**src/rtl/fifo_rd_ctrl.sv**
```systemverilog
`default_nettype none
// +--------------------------------------------------------------------------+
// | Module   : fifo_rd_ctrl                                                  |
// | Purpose  : Read-domain controller of an asynchronous FIFO. Brings the    |
// |            gray write pointer into rclk through a 2-flop synchronizer,   |
// |            keeps the binary and gray read pointers, generates the        |
// |            registered empty flag and the memory read address, and        |
// |            registers the word read out of the dual-port memory.          |
// | Revision : 1.0 - initial release                                         |
// +--------------------------------------------------------------------------+
// | Ports                                                                    |
// |   rclk        in   read clock, all flops rising-edge                     |
// |   r_rst_n     in   asynchronous active-low reset                         |
// |   wptr        in   gray write pointer from the write clock domain        |
// |   r_en        in   read request from the consumer                        |
// |   mem_rdata   in   asynchronous-read memory data at raddr                |
// |   raddr       out  binary memory read address                           |
// |   rptr        out  registered gray read pointer (to write-side sync)     |
// |   wptr_sync   out  write pointer after the 2-flop synchronizer           |
// |   empty       out  registered empty flag                                |
// |   data_out    out  registered read data                                 |
// |   data_valid  out  1-cycle pulse, data_out holds a newly read word       |
// |   underflow   out  1-cycle pulse, read requested while empty             |
// |   rd_level    out  fill level seen from the read side (RD_LEVEL_EN only) |
// +--------------------------------------------------------------------------+
// | Configuration                                                            |
// |   RD_LEVEL_EN : when defined, adds rd_level = gray2bin(wptr_sync) - rbin |
// +--------------------------------------------------------------------------+
module fifo_rd_ctrl #(
  parameter int DATA_WIDTH = 8,
  parameter int PTR_WIDTH  = 9
) (
  input  logic                  rclk,
  input  logic                  r_rst_n,
  input  logic [PTR_WIDTH:0]    wptr,
  input  logic                  r_en,
  input  logic [DATA_WIDTH-1:0] mem_rdata,
  output logic [PTR_WIDTH-1:0]  raddr,
  output logic [PTR_WIDTH:0]    rptr,
  output logic [PTR_WIDTH:0]    wptr_sync,
  output logic                  empty,
  output logic [DATA_WIDTH-1:0] data_out,
  output logic                  data_valid,
  output logic                  underflow
`ifdef RD_LEVEL_EN
  ,
  output logic [PTR_WIDTH:0]    rd_level
`endif
);

  localparam logic [PTR_WIDTH:0] PTR_ONE = {{PTR_WIDTH{1'b0}}, 1'b1};

  // Synchronizer stages
  logic [PTR_WIDTH:0]    wq1_q;
  logic [PTR_WIDTH:0]    wptr_sync_q;

  // Read pointers, flags and data register
  logic [PTR_WIDTH:0]    rbin_q, rbin_d;
  logic [PTR_WIDTH:0]    rptr_q, rptr_d;
  logic                  empty_q, empty_d;
  logic [DATA_WIDTH-1:0] data_out_q, data_out_d;
  logic                  data_valid_q, data_valid_d;
  logic                  underflow_q, underflow_d;
  logic                  accept;

  function automatic logic [PTR_WIDTH:0] bin2gray(input logic [PTR_WIDTH:0] bin);
    return bin ^ (bin >> 1);
  endfunction

  // ------------------------------------------------------------------------
  // Two-flop synchronizer for the gray write pointer. Only one bit of wptr
  // changes per write, so a metastable capture resolves to either the old
  // or the new pointer value, never a mix.
  // ------------------------------------------------------------------------
  always_ff @(posedge rclk or negedge r_rst_n) begin
    if (!r_rst_n) begin
      wq1_q       <= '0;
      wptr_sync_q <= '0;
    end else begin
      wq1_q       <= wptr;
      wptr_sync_q <= wq1_q;
    end
  end

  // ------------------------------------------------------------------------
  // Next-state logic for pointers, flags and read data
  // ------------------------------------------------------------------------
  always_comb begin
    accept       = r_en & ~empty_q;
    underflow_d  = r_en & empty_q;
    data_valid_d = accept;
    data_out_d   = data_out_q;
    rbin_d       = rbin_q;

    if (accept) begin
      rbin_d     = rbin_q + PTR_ONE;
      // The memory is read asynchronously at the current raddr, so the word
      // captured here is the one belonging to the pre-increment pointer.
      data_out_d = mem_rdata;
    end

    rptr_d = bin2gray(rbin_d);

    // Comparing against the post-read pointer lets empty assert in the same
    // cycle the last word is taken, so a following r_en cannot over-read.
    // The synchronized write pointer lags the true one, which only ever
    // makes the flag pessimistic.
    empty_d = (rptr_d == wptr_sync_q);
  end

  always_ff @(posedge rclk or negedge r_rst_n) begin
    if (!r_rst_n) begin
      rbin_q       <= '0;
      rptr_q       <= '0;
      empty_q      <= 1'b1;
      data_out_q   <= '0;
      data_valid_q <= 1'b0;
      underflow_q  <= 1'b0;
    end else begin
      rbin_q       <= rbin_d;
      rptr_q       <= rptr_d;
      empty_q      <= empty_d;
      data_out_q   <= data_out_d;
      data_valid_q <= data_valid_d;
      underflow_q  <= underflow_d;
    end
  end

  // ------------------------------------------------------------------------
  // Outputs
  // ------------------------------------------------------------------------
  assign raddr      = rbin_q[PTR_WIDTH-1:0];
  assign rptr       = rptr_q;
  assign wptr_sync  = wptr_sync_q;
  assign empty      = empty_q;
  assign data_out   = data_out_q;
  assign data_valid = data_valid_q;
  assign underflow  = underflow_q;

`ifdef RD_LEVEL_EN
  function automatic logic [PTR_WIDTH:0] gray2bin(input logic [PTR_WIDTH:0] gray);
    logic [PTR_WIDTH:0] bin;
    bin[PTR_WIDTH] = gray[PTR_WIDTH];
    for (int i = PTR_WIDTH - 1; i >= 0; i--) begin
      bin[i] = bin[i+1] ^ gray[i];
    end
    return bin;
  endfunction

  // Modulo subtraction of the extra-MSB pointers yields 0..DEPTH directly.
  assign rd_level = gray2bin(wptr_sync_q) - rbin_q;
`endif

endmodule
`default_nettype wire
```
**config.mk**
```make
export PLATFORM = asap7
export DESIGN_NAME = fifo_rd_ctrl
export DESIGN_NICKNAME = d
export VERILOG_FILES = /design/src/rtl/fifo_rd_ctrl.sv
export SDC_FILE = /design/constraint.sdc
export NUM_CORES = 1
export LEC_CHECK = 0
export ABC_CLOCK_PERIOD_IN_PS = 1360
export BUFFER_PORTS_ARGS = -buffer_cell BUFx2_ASAP7_75t_R
export CAP_MARGIN = 0
export CORE_ASPECT_RATIO = 1.2
export CORE_MARGIN = 1.2
export CORE_UTILIZATION = 50
export CORNER = WC
export CTS_CLUSTER_SIZE = 14
export DETAILED_ROUTE_END_ITERATION = 7
export PLACE_DENSITY = 0.76
export SLEW_MARGIN = 0
export SYNTH_ARGS = -nofsm -noshare
export SYNTH_HDL_FRONTEND = slang
export SYNTH_SLANG_ARGS = --single-unit
```
**constraint.sdc**
```tcl
# times in ps, capacitances in fF
create_clock -name rclk -period 1360 [get_ports rclk]
set_clock_uncertainty 10 [all_clocks]
set_input_delay 204 -clock rclk [delete_from_list [all_inputs] [get_ports rclk]]
set_output_delay 204 -clock rclk [all_outputs]
set_load 0.5 [all_outputs]
```
# [Word-level counts from Yosys, hierarchy flattened]
# Index checks and enable logic that the tools add are counted.
[totals] register_bits=51 romBits=0 elab_cells=15 latch_bits=0 in_bits=21 ram_bits=0 memories=0 output_inout_bits=40
[op_classes] shift=0 div=0 reduce_logical=0 n_lt_le_gt_ge=0 bitwise_logic=4 eq_ne=1 n_mux=1 n_addsub=1 n_mul=0
[ops] cell="$add 10x1->10 const B" count=1
[ops] cell="$eq 10x10->1" count=1
[ops] cell="$mux 10" count=1
[ops] cell="$xor 10x9->10" count=1
[ops] cell="$and 1x1->1" count=2
[ops] cell="$not 1->1" count=1

# [Depth between registers and ports, before layout]
# Gate-level depths: netlist of the first run.
[logic_depth] word_depth=5 mapped_depth=8

# [Worst setup path after synthesis of the first run]
# Ideal clock, no wire load.
[synth_timing] path_kind="input to register" start="input r_en" end="register empty_q, in the netlist empty" arrival_ps=508.2 path_slack_ps=805.8 cell_stages=7 path_buffers=1 t_required_ps=1314.0 setup_time_ps=36.0 path_cell_list="BUFx3 NAND2x2 OR3x1 OA21x2 XNOR2x2 AND3x1 AND4x2"
[synth_via] elab_chain_len=4
[synth_rtl] item="start, declared" line_no="36" source="input logic r_en,"
[synth_rtl] item="$and 1x1->1" line_no="89" source="accept = r_en & ~empty_q;"
[synth_rtl] item="$mux 10" line_no="95" source="if (accept) begin"
[synth_rtl] item="$xor 10x9->10" line_no="67" source="return bin ^ (bin >> 1);"
[synth_rtl] item="$eq 10x10->1" line_no="108" source="empty_d = (rptr_d == wptr_sync_q);"
[synth_rtl] item="named net empty_d" line_no="60" source="logic empty_q, empty_d;"
[synth_rtl] item="end signal, assigned" line_no="122" source="empty_q <= empty_d;"
[synth_rtl] item="end, declared" line_no="60"
# The timed path passes the listed nets, and every way through them passes these cells.
# A chain may end at the register's enable or synchronous reset.

# [Final worst setup path of the first run]
[layout_timing] start="register rbin_q[3]" end="output raddr[3]"
[layout_lines] item="start, declared" line_no="58" source="logic [PTR_WIDTH:0] rbin_q, rbin_d;"
[layout_lines] item="start signal, assigned" line_no="120" source="rbin_q <= rbin_d;"
[layout_lines] item="end, declared" line_no="38" source="output logic [PTR_WIDTH-1:0] raddr,"
# No word-level cell between the ends.

==> results of run 1 <==
[area by class of cell]
cell class	instances	area (um2)	share of cell area
clock buffer	7	0.773	0.0188
inverter	53	2.33	0.0567
multi-input combinational	91	10.6	0.258
sequential	50	19.0	0.461
tap	64	1.87	0.0453
tie	50	2.19	0.0531
timing repair buffer	61	4.45	0.108
[worst register-to-register path, stage delays in order, from the launching register on]
cell         delay [ps]
DFFASRHQNx1         148
NAND2x2              87
OA31x2               78
XNOR2x2              58
XNOR2x2              44
AND3x1               34
AND4x2               50
[path summary, 6_finish.rpt]
check | start | endpoint | depth (start not counted)
min in group asynchronous | r_rst_n | wq1_q[0]$_DFF_PN0_ | 1
worst max register to register | empty$_DFF_PN1_ | empty$_DFF_PN1_ | 6
max in group asynchronous | r_rst_n | empty$_DFF_PN1_ | 2
worst min register to register | wq1_q[5]$_DFF_PN0_ | wptr_sync[5]$_DFF_PN0_ | 1
worst max-delay path | rbin_q[3]$_DFF_PN0_ | raddr[3] | 2
worst min-delay path | wq1_q[5]$_DFF_PN0_ | wptr_sync[5]$_DFF_PN0_ | 1
[sequential cells by signal, indices dropped and copies added, names as in the netlist]
signal      count
wptr_sync      10
underflow       1
data_valid      1
data_out        8
empty           1
rptr            9
wq1_q          10
rbin_q         10
[power by group]
group / switching [W] / total, W / internal [W]
registers: 0.00000685 / 0.0000480 / 0.0000410
logic: 0.0000202 / 0.0000516 / 0.0000313
clock network: 0.00000979 / 0.0000176 / 0.00000780
[stage by stage]
step / util / setup WS (ps) / hold slack [ps]
after floorplan: - / 806 / 57.2
final: 0.653 / 826 / 48.3
after global placement: 0.641 / 751 / 57.2
after CTS: 0.653 / 824 / 49.6
after detailed placement: 0.641 / 746 / 57.7
after global routing: 0.653 / 812 / 51.4
[per-layer routing]
metal | routed length, um | GRT usage
M4 | 43 | 0.0258
M3 | 249 | 0.118
M6 | 0 | 0
M5 | 31 | 0.0315
M2 | 185 | 0.121
M7 | 0 | 0
[synth_stat cells]
library cell   n
BUFx2          1
AND3x1        13
NOR2x1         4
OR2x2          5
NAND2x1        4
XNOR2x1        2
NAND2x2        1
AOI22x1        1
BUFx6f         1
DFFASRHQNx1   50
TIEHIx1        1
NOR3x2         1
INVx2          1
XOR2x2         1
AO21x1         7
BUFx3          2
OA31x2         1
AND4x1         6
OA21x2         8
AOI21x1        1
AND4x2         1
OR3x1          5
INVx1         52
OA211x2        2
XNOR2x2       22
OR4x1          1
AND2x2         5
[kinds of logic after synthesis]
logic type / after synthesis / synth area share
buffers and inverters: 57 / 0.0843
DFF: 50 / 0.586
and+or+nand+nor: 46 / 0.137
xor gates and xnor gates: 25 / 0.125
AOI/OAI and AO/OA: 20 / 0.0663
other: 1 / 0.00135
[layout by cell type (no fill, tap or decap)]
cell          n
AND2x2        5
AND4x1        6
AO21x1        7
NAND2x1       4
OR2x2         5
TIEHIx1      50
XOR2x2        1
INVx2         1
BUFx2        66
INVx1        52
OR3x1         5
AND3x1       13
BUFx10        2
OA211x2       2
NAND2x2       1
OA31x2        1
NOR2x1        4
NOR3x2        1
OA21x2        8
XNOR2x1       2
DFFASRHQNx1  50
AOI21x1       1
OR4x1         1
XNOR2x2      22
AND4x2        1
AOI22x1       1
==> flow_metrics.env, run 1 <==
export IMPL_status="completed"
export IMPL_synth_top_area_frac=0.586
export IMPL_cts_tree="done"
export IMPL_cts_root_buf="BUFx2"
export IMPL_die_w_um=9.74
export IMPL_place_congestion=0.516
export IMPL_power_per_cell_area_nw_per_um2=2850
export IMPL_hold_viol=0
export IMPL_critical_path_buf_inv_count=2
export IMPL_critical_path_class="flip-flop to output pin"
export IMPL_drt_wl_total_um=510
export IMPL_ys_seq_area_frac=0.586
export IMPL_numCtsBuffers=5
export IMPL_synth_cells=199
export IMPL_dp_cells=369
export IMPL_layout_drive_gt1_share=0.372
export IMPL_dr_pass1_iters=2
export IMPL_std_cell_rows=32
export IMPL_layout_min_cycle_time_ps=534
export IMPL_endpoint_kind="output pin"
export IMPL_clock_latency_ps=84
export IMPL_dieArea_um2=109
export IMPL_hp_class="flip-flop to flip-flop"
export IMPL_synth_top_cell_by_area="DFFASRHQNx1"
export IMPL_grt_ovfl_total=0
export IMPL_diodes=0
export IMPL_syn_to_final_growth_pct=27.3
export IMPL_finalNonFillerCells=376
export IMPL_final_max_slew_viol_count=0
export IMPL_finalInstanceArea_um2=41.2
export IMPL_wl_per_cell_um=1.36
export IMPL_grt_max_degree=34
export IMPL_p_leak_nw=340
export IMPL_maxSlewHeadroom=0.325
export IMPL_via_per_inst=5.22
export IMPL_coreArea_um2=63.0
export IMPL_power_w=0.000117
export IMPL_cts_setup_buffers=0
export IMPL_yosys_cell_types_count=27
export IMPL_period_share=0.392
export IMPL_drc=0
export IMPL_tightest_slew_ps=216
export IMPL_clockBufferDepth=2
export IMPL_grt_setup_unrepaired="no"
export IMPL_start_util=0.513
export IMPL_hpwl_um=411
export IMPL_yosys_warnings=1
export IMPL_clk_pin_slew_worst_paths_ps=64
export IMPL_max_stage_delay_ps=146
export IMPL_drt_iter0_drc=18
export IMPL_ir_drop_uv=782
export IMPL_synth_seq_cells=50
export IMPL_crit_chain="INVx1 > BUFx2"
export IMPL_crit_path_top_delay_cell="DFFASRHQNx1"
export IMPL_netlist_top_cells_area="DFFASRHQNx1, XNOR2x2, INVx1, AND3x1, OA21x2"
export IMPL_syn_area_um2=32.3
export IMPL_worst_path_max_fanout=9
export IMPL_portBuffers=60
export IMPL_cts_resized=0
export IMPL_gr_usage_all_layers=0.0602
export IMPL_drtAntennaViolNets=0
export IMPL_final_nets=333
export IMPL_syn_area_per_cell_um2=0.162
export IMPL_cts_hold_buffers=0
export IMPL_grt_pass1_wl_um=846
export IMPL_setup_viol=0
export IMPL_io_pins=61
export IMPL_fillCellCount=352
export IMPL_drv_cap=0
export IMPL_worstPathArrival_ps=320
export IMPL_path_delay_family="flip-flops"
export IMPL_r2r_slack_ps=833
export IMPL_setup_tns_final_ps=0
export IMPL_htreeDepth=2
export IMPL_dieHeight_um=11.2
export IMPL_clock_sinks=50
export IMPL_timing_fmax_ghz=1.87
export IMPL_crit_required_ps=1146
export IMPL_placed_cell_area_um2=40.4
export IMPL_grt_pass1_vias=1876
export IMPL_start_kind="flip-flop"
export IMPL_via_count=1961
Note: power is estimated with default switching activity, not from simulation.
==> run 2: changes to the inputs <==
- ABC_CLOCK_PERIOD_IN_PS: 1360 -> 448
- CORE_UTILIZATION: 50 -> 49
- PLACE_DENSITY: 0.76 -> 0.78
- clock period: 1360 -> 448 ps (I/O delays scaled with it)
==> run 2 against run 1 <==
Against the previous run:
- routed wire length increased by 9.2%
- clock power increased to 3.1 times the previous value
- via count increased by 9.1%
- sequential power increased to 2.9 times the previous value
- sequential share of layout area decreased by 3.4 points
- clock-buffer cell count unchanged
- die area increased by 1.6%
- core utilization increased by 4.6 points
- sequential cell count unchanged
==> flow_metrics.env, run 2 (synthesis gave the netlist of run 1 again) <==
export IMPL_clk_pin_slew_worst_paths_ps=65
export IMPL_grt_pass1_wl_um=923
export IMPL_grt_max_degree=29
export IMPL_critical_path_class="flip-flop to flip-flop"
export IMPL_wl_per_cell_um=1.33
export IMPL_m3_usage=0.139
export IMPL_final_common_cell="BUFx2"
export IMPL_hold_viol=0
export IMPL_finalInstanceArea_um2=44.4
export IMPL_clockBufferDepth=2
export IMPL_drv_cap=0
export IMPL_die_w_um=9.81
export IMPL_layout_min_cycle_time_ps=439
export IMPL_final_nets=375
export IMPL_cts_tree="done"
export IMPL_dieHeight_um=11.3
export IMPL_via_per_inst=5.12
export IMPL_tightest_slew_ps=186
export IMPL_grt_ovfl_total=0
export IMPL_grt_pass1_vias=2153
export IMPL_dr_wl_m4_um=55
export IMPL_seq_power_share=0.374
export IMPL_syn_to_final_growth_pct=37.3
export IMPL_place_congestion=0.500
export IMPL_hp_class="input port to flip-flop"
export IMPL_status="completed"
export IMPL_drc=0
export IMPL_dr_pass1_iters=3
export IMPL_place_ws_ps=9.42
export IMPL_dr_wl_m3_um=286
export IMPL_p_sw_frac=0.313
export IMPL_clock_latency_ps=83
export IMPL_grt_setup_unrepaired="yes"
export IMPL_setup_viol=0
export IMPL_layout_drive_gt1_share=0.449
export IMPL_htreeDepth=2
export IMPL_diodes=0
export IMPL_hpwl_um=439
export IMPL_layout_setup_ws_ps=8.56
export IMPL_worstPathArrival_ps=494
export IMPL_worst_path_max_fanout=8
export IMPL_drt_wl_total_um=557
export IMPL_coreArea_um2=63.5
export IMPL_internal_power_w=0.000257
export IMPL_std_cell_rows=32
export IMPL_timing_fmax_ghz=2.28
export IMPL_drtAntennaViolNets=0
export IMPL_ir_drop_uv=2490
export IMPL_use_m4=0.0318
export IMPL_final_max_slew_viol_count=0
export IMPL_numCtsBuffers=5
export IMPL_p_leak_nw=388
export IMPL_dieArea_um2=111
export IMPL_portBuffers=60
export IMPL_clkPwrFrac=0.145
export IMPL_power_switching_w=0.000117
export IMPL_start_util=0.509
export IMPL_maxSlewHeadroom=0.419
export IMPL_power_per_cell_area_nw_per_um2=8440
export IMPL_gr_usage_all_layers=0.0651
export IMPL_placed_cell_area_um2=41.6
export IMPL_endpoint_kind="flip-flop"
export IMPL_crit_required_ps=503
export IMPL_start_kind="flip-flop"
export IMPL_drt_iter0_drc=20
export IMPL_io_pins=61
export IMPL_clock_sinks=50
export IMPL_power_frac_comb=0.481
export IMPL_wl_m2_um=183
export IMPL_layout_common_cells="BUFx2, INVx1, DFFASRHQNx1, TIEHIx1, XNOR2x2"
export IMPL_fillCellCount=336
export IMPL_period_share=0.981
export IMPL_via_count=2140
export IMPL_top_usage_layer="M3"
export IMPL_cts_root_buf="BUFx2"
export IMPL_use_m2=0.116
-- run 2: cell count changes in the layout (fill, tap and decap cells not counted) --
cell / before / now
BUFx2: 66 / 105
BUFx6f: 0 / 2
BUFx3: 0 / 1
OR3x1: 5 / 4
OR3x2: 0 / 1
-- run 2: what timing repair did --
item,CTS,global route
endpoints found under the hold margin,36,1
endpoints found under the setup margin,1,1
cloned,0,0
setup buffers,0,4
pin swaps,0,8
resized for setup,1,2
hold buffers,21,1
-- run 2: area by class of cell --
cell class / instances / area [um2] / area share
Sequential cell: 50 / 19.0 / 0.427
Multi-Input combinational cell: 91 / 10.6 / 0.239
Timing Repair Buffer: 103 / 7.67 / 0.173
Inverter: 53 / 2.33 / 0.0525
Tie cell: 50 / 2.19 / 0.0493
Tap cell: 64 / 1.87 / 0.0420
Clock buffer: 7 / 0.773 / 0.0174
-- run 2: worst paths after layout --
path,cells past startpoint,startpoint,slack [ps],endpoint
max in group asynchronous,3,r_rst_n,281,rbin_q[7]$_DFF_PN0_
worst max-delay path,6,empty$_DFF_PN1_,9,empty$_DFF_PN1_
min in group asynchronous,2,r_rst_n,14,wq1_q[0]$_DFF_PN0_
worst min register to register,1,wq1_q[2]$_DFF_PN0_,48,wptr_sync[2]$_DFF_PN0_
worst max register to register,6,empty$_DFF_PN1_,9,empty$_DFF_PN1_
worst min-delay path,3,mem_rdata[2],9,data_out[2]$_DFFE_PN0P_
-- run 2: power groups by stage --
stage          registers, W  logic, W  clock network (W)
5_1_grt            0.000142  0.000190          0.0000582
4_1_cts            0.000141  0.000177          0.0000546
3_5_place_dp       0.000144  0.000174                  0
6_report           0.000140  0.000180          0.0000543
2_1_floorplan      0.000142  0.000128                  0
3_3_place_gp       0.000143  0.000173                  0
-- run 2: metal layers --
metal,vias up,part of all wire
M1,852,-
M2,1149,0.33
M3,109,0.51
M4,30,0.099
M5,0,0.059
M6,0,0
M7,-,0
-- run 2: per-stage QoR --
stage	hold slack [ps]	setup TNS, ps	std cells	power, W	utilization
floorplan	14.4	-3.84	248	0.000270	-
global placement	57.2	0	385	0.000315	0.656
detailed placement	57.9	0	385	0.000318	0.656
CTS	7.26	0	413	0.000372	0.693
global route	1.66	-3.79	418	0.000391	0.700
finish	8.87	0	418	0.000375	0.700
-- run 2: critical path: stages (launching register included) --
cell and delay [ps]:
DFFASRHQNx1 119, NAND2x2 49, OA31x2 54, XNOR2x2 57, XNOR2x2 44, AND3x1 35
AND4x2 52
==> run 3: changes to the inputs <==
- HOLD_SLACK_MARGIN: unset -> 15.0
==> run 3 against run 2 <==
Against the previous run:
- register-to-register slack is essentially flat
- clock-buffer cell count stayed put
- routed wire length rose by 4.1%
- final area grew 3.0%
- core utilization is 2.1 points higher
- largest cell class unchanged
==> flow_metrics.env, run 3 (synthesis gave the netlist of run 1 again) <==
export IMPL_grt_pass1_wl_um=951
export IMPL_layout_common_cells="BUFx2, INVx1, DFFASRHQNx1, TIEHIx1, XNOR2x2"
export IMPL_cpMostUsedCell="XNOR2x2"
export IMPL_dr_wl_m4_um=59
export IMPL_grt_pass1_vias=2223
export IMPL_fillCellCount=324
export IMPL_dieHeight_um=11.3
export IMPL_wl_per_cell_um=1.33
export IMPL_p_leak_nw=405
export IMPL_drv_cap=0
export IMPL_clock_latency_ps=84
export IMPL_place_congestion=0.500
export IMPL_crit_required_ps=503
export IMPL_cts_root_buf="BUFx2"
export IMPL_numCtsBuffers=5
export IMPL_rr_worst_depth=6
export IMPL_max_stage_delay_ps=119
export IMPL_period_share=0.981
export IMPL_crit_path_top_delay_cell="DFFASRHQNx1"
export IMPL_layout_min_cycle_time_ps=440
export IMPL_setup_worst_path_start="empty$_DFF_PN1_"
export IMPL_finalInstanceArea_um2=45.7
export IMPL_grt_setup_unrepaired="yes"
export IMPL_clockBufferDepth=2
export IMPL_diodes=0
export IMPL_syn_to_final_growth_pct=41.4
export IMPL_htreeDepth=2
export IMPL_drt_iter0_drc=29
export IMPL_grt_ovfl_total=0
export IMPL_hold_viol=0
export IMPL_timing_fmax_ghz=2.28
export IMPL_die_w_um=9.81
export IMPL_drt_wl_total_um=580
export IMPL_hpwl_um=439
export IMPL_cts_tree="done"
export IMPL_maxSlewHeadroom=0.426
export IMPL_grt_max_degree=29
export IMPL_start_kind="flip-flop"
export IMPL_worstReg2RegStart="empty$_DFF_PN1_"
export IMPL_coreArea_um2=63.5
export IMPL_tightest_slew_ps=184
export IMPL_std_cell_rows=32
export IMPL_power_per_cell_area_nw_per_um2=8250
export IMPL_crit_chain="NAND2x2 > OA31x2 > XNOR2x2 > XNOR2x2 > AND3x1 > AND4x2"
export IMPL_dr_pass1_iters=3
export IMPL_final_nets=393
export IMPL_portBuffers=60
export IMPL_dieArea_um2=111
export IMPL_status="completed"
export IMPL_clk_pin_slew_worst_paths_ps=66
export IMPL_dr_wl_m3_um=308
export IMPL_final_max_slew_viol_count=0
export IMPL_r2r_end="empty$_DFF_PN1_"
export IMPL_wl_m2_um=184
export IMPL_drc=0
export IMPL_hold_ws_ps=34.6
export IMPL_gr_usage_all_layers=0.0670
export IMPL_setup_viol=0
export IMPL_endpoint_kind="flip-flop"
export IMPL_start_util=0.509
export IMPL_placed_cell_area_um2=41.6
export IMPL_r2r_slack_ps=8
export IMPL_worst_path_max_fanout=8
export IMPL_final_common_cell="BUFx2"
export IMPL_io_pins=61
export IMPL_drtAntennaViolNets=0
export IMPL_via_count=2238
export IMPL_clock_sinks=50
export IMPL_critical_path_class="flip-flop to flip-flop"
export IMPL_via_per_inst=5.13
export IMPL_hp_class="input port to asynchronous set/reset pin"
export IMPL_ir_drop_uv=2530
export IMPL_layout_drive_gt1_share=0.476
export IMPL_worstPathArrival_ps=494
==> run 3: changes by cell type in the layout (fill, tap and decap cells not counted) <==
cell | previous run | this run
BUFx2 | 105 | 123
==> run 3: power by group <==
group / leakage [nW] / internal, W / switching (W)
registers: 124 / 0.000124 / 0.0000159
logic: 268 / 0.000111 / 0.0000714
clock network: 13.2 / 0.0000237 / 0.0000305
total: 405 / 0.000259 / 0.000118
==> run 3: worst max-delay path, delay by kind of cell, from the launching register on <==
family	cells	cell delay, ps
compound gates	1	54
xor+xnor	2	101
flops	1	119
simple gates	3	137
==> run 3: area by class of cell <==
class | instances | area, um2 | area share
Timing Repair Buffer | 121 | 8.98 | 0.196
Tap cell | 64 | 1.87 | 0.0408
Tie cell | 50 | 2.19 | 0.0478
Clock buffer | 7 | 0.773 | 0.0169
Inverter | 53 | 2.33 | 0.0510
Sequential cell | 50 | 19.0 | 0.415
Multi-Input combinational cell | 91 | 10.6 | 0.232
==> run 3: how the worst max path moves through the flow <==
stage / endpoint / slack [ps] / depth (start not counted)
final: empty$_DFF_PN1_ / 8 / 6
after global placement: empty$_DFF_PN1_ / 16 / 7
after detailed placement: empty$_DFF_PN1_ / 9 / 7
after CTS: empty$_DFF_PN1_ / 4 / 6
after global routing: empty$_DFF_PN1_ / -4 / 6
after floorplan: empty$_DFF_PN1_ / -4 / 7
==> run 3: routing by layer <==
layer | vias to the layer above | GRT usage | share of wire
M1 | 888 | - | -
M2 | 1203 | 0.120 | 0.32
M3 | 115 | 0.145 | 0.53
M4 | 32 | 0.0322 | 0.10
M5 | 0 | 0.0309 | 0.048
M6 | 0 | 0 | 0
M7 | - | 0 | 0
==> run 3: metrics by stage <==
| step | instances | utilization | total power (W) | setup WS (ps) | TNS (ps) |
|---|---|---|---|---|---|
| finish | 436 | 0.720 | 0.000377 | 8.45 | 0 |
| global route | 436 | 0.720 | 0.000393 | -3.79 | -3.79 |
| CTS | 429 | 0.711 | 0.000374 | 4.12 | 0 |
| detailed placement | 385 | 0.656 | 0.000318 | 9.42 | 0 |
| global placement | 385 | 0.656 | 0.000315 | 16.4 | 0 |
| floorplan | 248 | - | 0.000270 | -3.84 | -3.84 |
==> run 3: timing repair <==
item / in CTS / in global routing
hold buffers: 37 / 3
pin swaps: 0 / 8
setup buffers: 0 / 4
hold endpoints to repair: 42 / 4
resized for setup: 1 / 2
endpoints found under the setup margin: 1 / 1
